**src/rtl/pipeline_defs.sv**
```systemverilog
// Shared pipeline encodings: PC-source codes, fixed vector addresses, bubble instruction.
package pipeline_defs;

  localparam logic [2:0] PCSRC_SEQ    = 3'b000;
  localparam logic [2:0] PCSRC_BRANCH = 3'b001;
  localparam logic [2:0] PCSRC_J      = 3'b010;
  localparam logic [2:0] PCSRC_JR     = 3'b011;
  localparam logic [2:0] PCSRC_ILLOP  = 3'b100;
  localparam logic [2:0] PCSRC_XADR   = 3'b101;

  localparam logic [31:0] RESET_PC = 32'h8000_0000;
  localparam logic [31:0] ILLOP_PC = 32'h8000_0004;
  localparam logic [31:0] XADR_PC  = 32'h8000_0008;

  // sll $0,$0,0
  localparam logic [31:0] NOP_INST = 32'h0000_0000;

endpackage

```
**src/rtl/pc_next_mux.sv**
```systemverilog
// Combinational next-PC selection; PC[31] is the kernel flag and is never set by
// a sequential increment, J, or a user-mode JR.
import pipeline_defs::*;

module pc_next_mux #(
  parameter logic [31:0] ILLOP_TGT = pipeline_defs::ILLOP_PC,
  parameter logic [31:0] XADR_TGT  = pipeline_defs::XADR_PC
) (
  input  logic [31:0] pc,
  input  logic [2:0]  pc_src,
  input  logic [25:0] jump_target,
  input  logic [31:0] rs_data,
  input  logic        branch_taken,
  input  logic [31:0] branch_target,
  output logic [31:0] pc_plus4,
  output logic [31:0] pc_next
);

  assign pc_plus4 = {pc[31], pc[30:0] + 31'd4};

  // A taken branch in EX means the ID instruction is wrong-path, so it outranks everything.
  always_comb begin
    pc_next = pc_plus4;
    if (branch_taken) begin
      pc_next = branch_target;
    end else begin
      case (pc_src)
        PCSRC_XADR:  pc_next = XADR_TGT;
        PCSRC_ILLOP: pc_next = ILLOP_TGT;
        PCSRC_JR:    pc_next = {pc[31] & rs_data[31], rs_data[30:0]};
        PCSRC_J:     pc_next = {pc[31], pc_plus4[30:28], jump_target, 2'b00};
        default:     pc_next = pc_plus4;
      endcase
    end
  end

endmodule

```
**src/rtl/if_stage.sv**
```systemverilog
// Instruction-fetch stage: PC register, next-PC mux, IF/ID pipeline register.
// Define IF_PERF_CNT_EN to add StallCnt/FlushCnt performance counters.
import pipeline_defs::*;

module if_stage #(
  parameter logic [31:0] RESET_PC = pipeline_defs::RESET_PC,
  parameter logic [31:0] ILLOP_PC = pipeline_defs::ILLOP_PC,
  parameter logic [31:0] XADR_PC  = pipeline_defs::XADR_PC
) (
  input  logic        clk,
  input  logic        reset,
  input  logic        PCWrite,
  input  logic        IF_ID_write,
  input  logic        IF_ID_flush,
  input  logic [2:0]  ID_PCSrc,
  input  logic [25:0] ID_JumpTarget,
  input  logic [31:0] ID_RsData,
  input  logic        EX_BranchTaken,
  input  logic [31:0] EX_BranchTarget,
  input  logic [31:0] IMem_Data,
`ifdef IF_PERF_CNT_EN
  output logic [31:0] StallCnt,
  output logic [31:0] FlushCnt,
`endif
  output logic [31:0] IMem_Addr,
  output logic [31:0] IF_ID_Inst,
  output logic [31:0] IF_ID_PCPlus4,
  output logic        IF_ID_Valid
);

  logic [31:0] pc, pc_plus4, pc_next;

  pc_next_mux #(.ILLOP_TGT(ILLOP_PC), .XADR_TGT(XADR_PC)) u_pc_next_mux (
    .pc            (pc),
    .pc_src        (ID_PCSrc),
    .jump_target   (ID_JumpTarget),
    .rs_data       (ID_RsData),
    .branch_taken  (EX_BranchTaken),
    .branch_target (EX_BranchTarget),
    .pc_plus4      (pc_plus4),
    .pc_next       (pc_next)
  );

  assign IMem_Addr = pc;

  always_ff @(posedge clk or posedge reset) begin
    if (reset)        pc <= RESET_PC;
    else if (PCWrite) pc <= pc_next;
  end

  // Flush beats a held register: the bubble still carries PC+4 of the squashed slot.
  always_ff @(posedge clk or posedge reset) begin
    if (reset) begin
      IF_ID_Inst    <= NOP_INST;
      IF_ID_PCPlus4 <= 32'h0;
      IF_ID_Valid   <= 1'b0;
    end else if (IF_ID_flush) begin
      IF_ID_Inst    <= NOP_INST;
      IF_ID_PCPlus4 <= pc_plus4;
      IF_ID_Valid   <= 1'b0;
    end else if (IF_ID_write) begin
      IF_ID_Inst    <= IMem_Data;
      IF_ID_PCPlus4 <= pc_plus4;
      IF_ID_Valid   <= 1'b1;
    end
  end

`ifdef IF_PERF_CNT_EN
  always_ff @(posedge clk or posedge reset) begin
    if (reset) begin
      StallCnt <= 32'h0;
      FlushCnt <= 32'h0;
    end else begin
      if (!PCWrite)    StallCnt <= StallCnt + 32'd1;
      if (IF_ID_flush) FlushCnt <= FlushCnt + 32'd1;
    end
  end
`endif

endmodule

```
**config.mk**
```make
export PLATFORM = ihp-sg13g2
export DESIGN_NAME = if_stage
export DESIGN_NICKNAME = d
export VERILOG_FILES = /design/src/rtl/pipeline_defs.sv /design/src/rtl/pc_next_mux.sv /design/src/rtl/if_stage.sv
export SDC_FILE = /design/constraint.sdc
export NUM_CORES = 1
export LEC_CHECK = 0
export BUFFER_PORTS_ARGS = -buffer_cell sg13g2_buf_2
export CAP_MARGIN = 0
export CORE_MARGIN = 25
export CORE_UTILIZATION = 25
export DETAILED_ROUTE_END_ITERATION = 7
export SLEW_MARGIN = 25
export SYNTH_ARGS = -nofsm -noshare
export SYNTH_HDL_FRONTEND = slang
export SYNTH_HIERARCHICAL = 1
export SYNTH_SLANG_ARGS = --single-unit
```
**constraint.sdc**
```tcl
create_clock -name clk -period 3.6 [get_ports clk]
set_clock_uncertainty 0.05 [all_clocks]
set_input_delay 0.9 -clock clk [delete_from_list [all_inputs] [get_ports clk]]
set_output_delay 0.9 -clock clk [all_outputs]
set_load 0.03 [all_outputs]
```
==> results of run 1 <==
## synthesized netlist by cell type (all sizes together) (14+ instances only)
library cell,instances
a21oi,57
a221oi,24
a22oi,25
buf,43
dfrbpq,97
inv,45
mux2,65
nand2,56
nand2b,36
nor2,14
nor4,16
o21ai,20
or2,14
## path summary, 6_finish.rpt
check,slack [ns],to,startpoint
max,1.47,IMem_Addr[22],ID_PCSrc[2]
min,0.25,IMem_Addr[31],IMem_Addr[31]
max reg2reg,1.67,IMem_Addr[27],IMem_Addr[3]
min reg2reg,0.25,IMem_Addr[31],IMem_Addr[31]
max in group asynchronous,1.88,IF_ID_PCPlus4[5],reset
min in group asynchronous,0.86,IF_ID_PCPlus4[24],reset
## cell families after synthesis
logic type             count (synthesis)  synth area share
multiplexers                          65             0.121
buffers and inverters                 88            0.0679
XOR/XNOR                              15            0.0223
AO/OA/AOI/OAI                        130             0.140
AND/OR/NAND/NOR                      176             0.161
flip-flops                            97             0.487
## flip-flops by register name (all words and copies together) (netlist names)
| register | count |
|---|---|
| IF_ID_Inst | 32 |
| IF_ID_PCPlus4 | 32 |
| IF_ID_Valid | 1 |
| IMem_Addr | 32 |
## metal layers
layer   share of wire  routed length [um]  track usage
Metal5              0                   0            0
Metal4          0.015                 443      0.00119
Metal3           0.48               14000        0.106
Metal2           0.50               14400        0.139
## metrics by stage
| stage | setup slack [ns] | cell area, um^2 | cells | hold slack, ns |
|---|---|---|---|---|
| 2_1_floorplan | 0.771 | 9760 | 571 | 0.225 |
| 3_3_place_gp | 1.24 | 11900 | 820 | 0.235 |
| 3_5_place_dp | 1.17 | 11900 | 820 | 0.244 |
| 4_1_cts | 1.49 | 12700 | 852 | 0.252 |
| 5_1_grt | 1.39 | 12700 | 852 | 0.275 |
| 6_report | 1.47 | 12700 | 852 | 0.254 |
## power breakdown
part / switching (mW) / internal, mW
Clock: 0.349 / 0.678
Sequential: 0.0927 / 1.64
Combinational: 0.374 / 0.263
Total: 0.815 / 2.58
## cell type report
class                      instances  area, um^2  share of cell area
clock buffer                      17         749              0.0590
timing repair buffer             292        2530               0.199
clock inverter                    15        81.6             0.00643
multi-input combinational        386        4340               0.342
inverter                          45         245              0.0193
sequential                        97        4750               0.374
## critical path: stages
cell and delay, ns:
sg13g2_buf_2 0.07, sg13g2_nand2b_1 0.09, sg13g2_nor2_1 0.37, sg13g2_buf_1 0.28, sg13g2_buf_1 0.21, sg13g2_a221oi_1 0.12
sg13g2_a22oi_1 0.11, sg13g2_mux2_1 0.12
==> flow_results.org, run 1 <==
** Floorplanning
- Starting utilization of the core area :: 0.257
- Die Span X :: about 250 um
- The flow inserted 0 tap cells.
- Die height :: about 250 um
- Total I/O pin count :: ~230
- Std-Cell Core Area :: 37,900 um^2
- Die outline area :: approximately 61,000 um^2
- Row Count :: 51

** CTS
- Clock tree buffer depth :: 2
- The clock tree synthesis step divided the H-tree into 4 levels.
- TritonCTS clock tree :: done
- Post-CTS Setup Inserts :: 0
- Clock-pin slew on the worst setup and hold paths :: 0.03 ns
- Root buffer cell :: sg13g2_buf_8
- After clock tree synthesis, the repair step resized 0 gates.
- Hold-fix buffers, CTS :: 0
- Number of buffers created by CTS :: 17
- Clock Latency Late Sink :: slightly above 0.3 ns
- Clock tree synthesis found a total of a little under 100 sinks.

** Cells and area
- The final layout contains 970 nets.
- Total of fill cells in the finished design :: around 2.5k
- Leaving out fill and tap cells, the most frequent cell in the layout is sg13g2_buf_2.
- Share of final-layout standard cells stronger than drive strength 1 :: 0.293
- Final Util :: 0.335
- Area growth from synthesis to layout :: 30.2%
- Leaving out fill and tap cells, the most frequent cells in the layout are sg13g2_buf_2, sg13g2_dfrbpq_1, sg13g2_mux2_1, sg13g2_buf_1, sg13g2_inv_1.
- 0 antenna diodes ended up in the layout.

** Route
- After detailed routing, the number of remaining DRC violations is 0.
- Post-route antenna net violation count :: 0
- DR iter-0 viols :: 341
- Detail-routed via count per cell :: slightly below 6
- Post-Route WL :: roughly 29,000 um
- After detailed routing, the average wire length per cell comes to roughly 34 um.
- First-pass iteration count of the detailed router :: 4
- Across all layers, the routed design uses 5,076 vias.

** GRT
- Antenna violations before repair :: 0
- The via count of the first global-routing pass was roughly 5.4k.
- Entering global routing, the biggest net connects 17 pins.
- The first global-routing pass estimated roughly 41,000 um of wire.
- Overall overflow remaining after global route :: 0
- Across every metal layer, demand over resource in global routing totals 0.0610.

** STA
- Max-fanout violation count :: 1
- After layout, the minimum clock period comes to approximately 2.1 ns.
- At the pin with the least slew margin, the transition time is 0.485 ns.
- Ratio of final minimum period to clock period :: 0.591
- RSZ-0062 raised after global routing :: no
- Final Hold Violating Endpoints :: 0
- Setup violations remaining at the end of the flow were counted as 0.
- The max-slew violation count was 0.
- Relative slew slack :: 0.807
- Derived from the worst setup path, the maximum achievable clock frequency is between 400 and 500 MHz.
- Post-Route Setup TNS :: 0 ns

** Setup path
- Kind of end point of the critical path :: flip-flop
- Kind of start point of the critical path :: input port
- Data on the critical path arrives at its endpoint at 2.26 ns.
- Worst Reg2Reg Path Length in Cells :: 8
- Setup CP Type :: input port to flip-flop
- In this run the worst path has a maximum fanout of 8.
- Required time of the critical path :: about 3.7 ns

** Power and ir drop
- Static leakage :: roughly 1700 nW
- The design draws roughly 3.4 mW.
- Ratio of total power to cell area :: about 270 nW/um^2
- Largest voltage drop on the vdd net :: approximately 2.8 mV

** Flow run
- Across the run, the number of max-cap violations was 0.

** Synth
- Leading post-synthesis cells by cell area :: sg13g2_dfrbpq_1, sg13g2_mux2_1, sg13g2_a21oi_1
- A synthesized cell averages 17.1 um^2.
- Summing every instance area after synthesis gives between 9000 and 10,000 um^2.
- Yosys cell types :: 30
- Fraction of the yosys area taken by sequential cells :: 0.487
- Synthesized instance count :: about 570
- Yosys top cell area share :: 0.487
- Cell taking the most area after synthesis :: sg13g2_dfrbpq_1
- The most used flip-flop cell after synthesis is sg13g2_dfrbpq_1.
- Synthesis produced a netlist with a net count of approximately 700.
- Number of warning messages in the yosys log :: 4
- The synthesized design contains 97 register bits.

** Place
- The congestion estimate from routability-driven global placement came to 0.586.
- Port-buffer cells :: about 230
- Half-perimeter wire length after placement :: 24,300 um

** Outcome
- The checks that failed: fanout limit.
- Run status :: finished with violations

** Worst hold path
- Type of the tightest min-delay check :: flip-flop to flip-flop
- Depth of the worst hold-timing path :: 2
Note: power is estimated with default switching activity, not from simulation.
==> run 2, diff against run 1 <==
==> constraint.sdc (replaced) <==
create_clock -name clk -period 2.1 [get_ports clk]
set_clock_uncertainty 0.05 [all_clocks]
set_input_delay 0.525 -clock clk [delete_from_list [all_inputs] [get_ports clk]]
set_output_delay 0.525 -clock clk [all_outputs]
set_load 0.03 [all_outputs]
==> flow_results.org, run 2 (same netlist as run 1, synthesis figures left out) <==
** Route
- After the first detailed-routing iteration, the DRC count stood at 220.
- Dividing the detail-routed wire length by the instance count gives 33.7 um.
- The detail route stage leaves a number of antenna-violating nets equal to 0.
- After detailed routing, the number of remaining DRC violations is 0.
- The final layout contains routed wiring with a total length of 29,400 um.
- The first detailed-routing pass ran for 4 iterations.
- Number of vias after detailed routing :: between 5k and 6k
- Detail-routed via count per cell :: 5.92

** Floorplanning
- From bottom edge to top edge, the die measures 248 um.
- The floorplan step set the die width to between 200 and 250 um.
- After floorplanning, the core was divided into between 50 and 60 placement rows.
- The flow inserted 0 tap cells.
- For this configuration, the core starts out at a cell density of 0.257.
- Total I/O pin count :: approximately 230
- Die outline area :: roughly 60,000 um^2
- The core region is between 30,000 and 40,000 um^2.

** CTS
- TritonCTS created 17 clock buffers.
- Root buffer cell :: sg13g2_buf_8
- Post-cts gate resize count :: 0
- Clock tree buffer depth :: 2
- TritonCTS clock tree :: done
- Total clock sinks :: a little under 100
- Clock-pin slew was measured on the worst setup and hold paths at 0.03 ns.
- In this run the number of H-tree levels came out at 4.
- Hold-fix buffers, CTS :: 0
- The clock reaches the later pin of the worst-skew pair after around 0.30 ns.
- Post-CTS timing repair inserted 0 buffers for setup.

** STA
- Final Slew Violations :: 0
- Setup violations remaining at the end of the flow were counted as 0.
- The tightest hold path in the finished design has a slack of around 0.25 ns.
- Of the available clock period, the critical path in the final layout requires 0.823.
- The number of max-fanout violations in the final report came to 1.
- In the post-route analysis, the smallest setup slack over all paths is about 0.37 ns.
- Min cycle time layout :: 1.73 ns
- Max Clk Rate :: 579 MHz
- Tightest Pin Transition :: 0.425 ns
- Post-Route Setup TNS :: 0 ns
- RSZ-0062 raised after global routing :: no
- The worst pin sits at a relative slew slack of 0.831.
- The number of failing hold endpoints at the final stage is 0.

** Place
- Buffers placed on the I/O ports in this run total ~230.
- Pre-CTS worst setup slack :: between 0.2 and 0.3 ns
- Cells after DPL :: 841
- After legalization and detailed placement, the total HPWL measured about 24,000 um.
- At the end of routability-driven placement, the weighted congestion stood at around 0.59.

** Cells and area
- For this run, the number of standard cells in the final layout without fillers is about 870.
- In the layout the commonest cells are sg13g2_buf_2, sg13g2_dfrbpq_1, sg13g2_buf_1.
- In the final layout, the share of cells above drive strength 1 is 0.296.
- The number of antenna diodes in the final layout is 0.
- The area growth from synthesis to layout is 32.2%.
- Number of nets in the final layout :: approximately 1,000
- The library cell used most frequently in the layout, excluding fill and tap cells, is sg13g2_buf_2.

** GRT
- Largest net degree at the start of global routing :: 17
- Antenna violations before repair :: 0
- First-pass GRT wire length :: between 40,000 and 50,000 um
- Number of global-route vias before repair :: around 5.5k
- Global routing finished with a remaining overflow of 0.
- Gr usage total :: 0.0630

** Power and ir drop
- Comb pwr share :: 0.191
- Sw power :: about 1.4 mW
- Largest voltage drop on the vdd net :: roughly 12 mV
- Static leakage :: roughly 1600 nW
- Of the total power, registers draw 0.507.
- Ratio of total power to cell area :: ~450 nW/um^2
- Share of total power consumed by net switching :: 0.242
- Post-route total power :: 5.84 mW
- Clock power share :: 0.303
- The internal power of the cells totals between 4 and 5 mW.

** Setup path
- Data on the critical path is required at its endpoint by 2.23 ns.
- Along the worst path, the maximum fanout reaches 8.
- For the worst setup path, the data arrival time is ~1.9 ns.
- The critical path in this run is classified as flip-flop to flip-flop.
- The worst setup path is captured at a flip-flop.
- Kind of start point of the critical path :: flip-flop

** Flow run
- Max cap viols :: 0

** Outcome
- Run status :: finished with violations
- Violated checks :: fanout limit

** Worst hold path
- The worst hold path belongs to the class flip-flop to flip-flop.
run 2: power by group through the flow:
stage / clock network (mW) / logic (mW) / registers [mW]
finish: 1.77 / 1.11 / 2.96
floorplan: 0 / 0.428 / 3.19
global route: 1.89 / 1.22 / 2.99
detailed placement: 0 / 1.13 / 2.98
global placement: 0 / 1.13 / 2.98
CTS: 1.81 / 1.13 / 2.97
run 2: final timing paths:
check / endpoint / slack, ns / from / cells past startpoint
worst max-delay path: IMem_Addr[24] / 0.37 / IMem_Addr[4] / 7
worst min-delay path: IF_ID_Valid / 0.25 / IF_ID_Valid / 2
worst max register to register: IMem_Addr[24] / 0.37 / IMem_Addr[4] / 7
worst min register to register: IF_ID_Valid / 0.25 / IF_ID_Valid / 2
max in group asynchronous: IF_ID_PCPlus4[3] / 1.07 / reset / 4
min in group asynchronous: IF_ID_Inst[8] / 0.58 / reset / 3
run 2: layout make-up:
class / instances / area [um^2]
Multi-Input combinational cell: 386 / 4340
Inverter: 45 / 247
Fill cell: 2488 / 25000
Clock buffer: 17 / 749
Clock inverter: 15 / 81.6
Sequential cell: 97 / 4750
Timing Repair Buffer: 313 / 2730
run 2: per-layer routing:
layer / up-vias / GRT usage / wire [um]
Metal2: 2408 / 0.145 / 14500
Metal4: 2 / 0 / 540
Metal3: 74 / 0.110 / 14400
Metal1: 2680 / - / -
Metal5: - / 0 / 0
run 2: critical path, cell delays in order, from the launching register on:
cell and delay [ns]:
sg13g2_dfrbpq_1 0.24, sg13g2_nand4_1 0.27, sg13g2_nor4_2 0.43, sg13g2_buf_8 0.19, sg13g2_a21oi_1 0.08, sg13g2_o21ai_1 0.14
sg13g2_a22oi_1 0.08, sg13g2_mux2_1 0.13
run 2: metrics by stage:
stage / utilization / area (um^2)
5_1_grt: 0.340 / 12900
6_report: 0.340 / 12900
2_1_floorplan: - / 9760
4_1_cts: 0.340 / 12900
3_5_place_dp: 0.318 / 12100
3_3_place_gp: 0.318 / 12100
==> run 3, diff against run 2 <==
==> constraint.sdc (replaced) <==
create_clock -name clk -period 1.7 [get_ports clk]
set_clock_uncertainty 0.05 [all_clocks]
set_input_delay 0.425 -clock clk [delete_from_list [all_inputs] [get_ports clk]]
set_output_delay 0.425 -clock clk [all_outputs]
set_load 0.03 [all_outputs]
==> flow_results.org, run 3 (same netlist as run 1, synthesis figures left out) <==
** Outcome
- The run finished, with violations left.
- Violated checks :: fanout limit

** Power and ir drop
- In this run the power density over the cells is ~550 nW/um^2.
- For this design the static power due to leakage is about 1600 nW.
- Portion of total power attributed to sequential cells :: 0.503
- Sw power :: ~1.7 mW
- Of the total power, the share spent switching nets is 0.241.
- Clock power share :: 0.301
- Of the total power, combinational logic draws 0.196.
- The internal portion of the total power is about 5.5 mW.
- Across the VDD grid, the largest voltage drop is 9.98 mV.

** Route
- Metal3 Wirelength :: roughly 14,000 um
- In the detailed route, the total length drawn on Metal4 is approximately 590 um.
- DRT Metal2 WL :: around 15,000 um
- Post-route DRC violation count :: 0
- Once detail routing completed, the nets flagged for antenna violations numbered 0.
- First-pass iteration count of the detailed router :: 4
- The detailed router placed ~5.2k vias in this run.
- Post-Route WL :: ~30,000 um
- After detailed routing, the average wire length per cell comes to 33.4 um.
- The first routing iteration left 282 violations.
- Detail-routed via count per cell :: about 5.9

** Setup path
- Largest delay contributor family on the critical path :: simple AND/OR/NAND/NOR gates
- Highest net fanout along the worst path :: 8
- Arrival time of the worst setup path :: between 1.5 and 2 ns
- STA classifies the critical path startpoint as a flip-flop.
- The slowest stage of the critical path belongs to the cell sg13g2_or3_2.
- The critical path starts at IMem_Addr[16].
- For the worst setup path, the data required time is around 1.8 ns.
- Setup CP Type :: flip-flop to flip-flop
- On the worst path, the slowest cell contributes a delay of ~0.25 ns.
- The startpoint identified for the worst register-to-register timing path is IMem_Addr[16].
- The critical path goes through nand4_1 -> buf_2 -> buf_1 -> or3_2 -> nor4_1 -> o21ai_1 -> a22oi_1 -> mux2_1.
- The critical path contains buffers and inverters numbering 2 combined.
- Kind of end point of the critical path :: flip-flop

** STA
- Across all hold checks on the routed design, the worst slack comes to 0.247 ns.
- Final Hold Violating Endpoints :: 0
- Max Clk Rate :: about 630 MHz
- Min cycle time layout :: 1.60 ns
- Number of setup violations in the final report :: 0
- Max-fanout violation count :: 1
- The max-slew violation count came to 0.
- Post-Route Setup TNS :: 0 ns
- Ratio of final minimum period to clock period :: 0.939
- Relative slew slack :: 0.880
- At the pin with the least slew margin, the transition time is 0.300 ns.
- RSZ-0062 raised after global routing :: no

** Cells and area
- Share of final-layout standard cells stronger than drive strength 1 :: 0.310
- After routing the design area is 13,000 um^2.
- The area growth from synthesis to layout is 33.7%.
- Inserted Diodes :: 0
- Commonest cells after routing, fill and taps aside :: sg13g2_buf_2, sg13g2_dfrbpq_1, sg13g2_buf_1
- Leading cell type in the layout, fill and taps excluded :: sg13g2_buf_2
- Total of fill cells in the finished design :: about 2.5k
- Number of nets in the final layout :: roughly 1k
- Final Util :: 0.344
- Final Non-Filler Cells :: between 800 and 900

** GRT
- Entering global routing, the biggest net connects 17 pins.
- The first global-routing pass estimated between 40,000 and 50,000 um of wire.
- Gr usage total :: 0.0624
- Overall overflow remaining after global route :: 0
- Antenna violations before repair :: 0
- The via count of the first global-routing pass came to roughly 5.7k.

** Worst hold path
- The tightest min-delay check is of the input port to flip-flop type.
- Hold path start :: IMem_Data[12]

** Floorplanning
- From left edge to right edge, the die measures 248 um.
- Starting utilization of the core area :: 0.257
- Tap Count :: 0
- The floorplan step defined a die boundary enclosing around 61,000 um^2.
- Row Count :: around 50
- Total I/O pin count :: 228
- The floorplan step set the die height to approximately 250 um.
- In this run the standard cell core region covers 37,900 um^2.

** CTS
- Number of buffers created by CTS :: 17
- The number of setup buffers added after CTS is 0.
- Clock Latency Late Sink :: roughly 0.30 ns
- Hold-fix buffers, CTS :: 0
- Total clock sinks :: 97
- H-tree levels :: 4
- TritonCTS clock tree :: done
- After clock tree synthesis, the clock-pin slew on the worst setup and hold paths is 0.03 ns.
- Clock tree buffer depth :: 2
- The tree is rooted in a sg13g2_buf_8.

** Place
- Routability-driven placement finished with a final weighted congestion of between 0.5 and 0.6.
- Cells after DPL :: 850
- Detailed placement finished with a half-perimeter wire length of around 25,000 um.
- Port-buffer cells :: 227
- Placed Area :: 12,200 um^2

** Flow run
- Max cap viols :: 0
[run 3: cell count changes in the layout (fill, tap and decap cells not counted), moves of 2 or more]
| cell | previous run | this run |
|---|---|---|
| sg13g2_buf_1 | 79 | 77 |
| sg13g2_buf_2 | 232 | 239 |
| sg13g2_buf_4 | 0 | 2 |
| sg13g2_buf_8 | 3 | 5 |
| sg13g2_nor4_1 | 14 | 12 |
| sg13g2_nor4_2 | 2 | 4 |
[run 3: per-stage QoR]
stage,total power [mW],setup WS (ns)
2_1_floorplan,4.47,0.169
3_3_place_gp,5.09,0.157
3_5_place_dp,5.10,0.143
4_1_cts,7.31,0.127
5_1_grt,7.53,0.0150
6_report,7.23,0.105
[run 3: timing repair]
item / CTS / global route
gates resized for setup: 0 / 4
endpoints found under the setup margin: 0 / 2
hold endpoints to repair: 0 / 0
[run 3: power groups by stage]
stage               Sequential [mW]  Combinational, mW  Clock (mW)
floorplan                      3.94              0.529           0
CTS                            3.64               1.44        2.23
global route                   3.67               1.54        2.31
global placement               3.66               1.43           0
detailed placement             3.66               1.44           0
finish                         3.64               1.42        2.17
[run 3: worst min-delay path: stages]
cell and delay (ns):
sg13g2_buf_2 0.06, sg13g2_nand2_1 0.03, sg13g2_a21oi_1 0.05
[run 3: layout make-up]
type	instances	area, um^2	share of cell area
Clock inverter	15	81.6	0.00626
Timing Repair Buffer	322	2850	0.218
Multi-Input combinational cell	386	4370	0.335
Clock buffer	17	749	0.0574
Sequential cell	97	4750	0.364
Inverter	45	247	0.0189
[run 3: worst paths after layout]
check / endpoint / slack, ns / cells after the start
min in group asynchronous: IF_ID_Inst[26] / 0.49 / 3
hold / removal: IF_ID_Inst[12] / 0.25 / 3
hold reg to reg: IF_ID_Valid / 0.25 / 2
max in group asynchronous: IF_ID_Inst[7] / 0.82 / 4
setup reg to reg: IMem_Addr[26] / 0.10 / 8
setup / recovery: IMem_Addr[26] / 0.10 / 8
[run 3: layer usage]
layer / global-route usage / part of all wire / vias up
Metal1: - / - / 2701
Metal2: 0.143 / 0.50 / 2442
Metal3: 0.110 / 0.48 / 86
Metal4: 0 / 0.020 / 0
Metal5: 0 / 0 / -
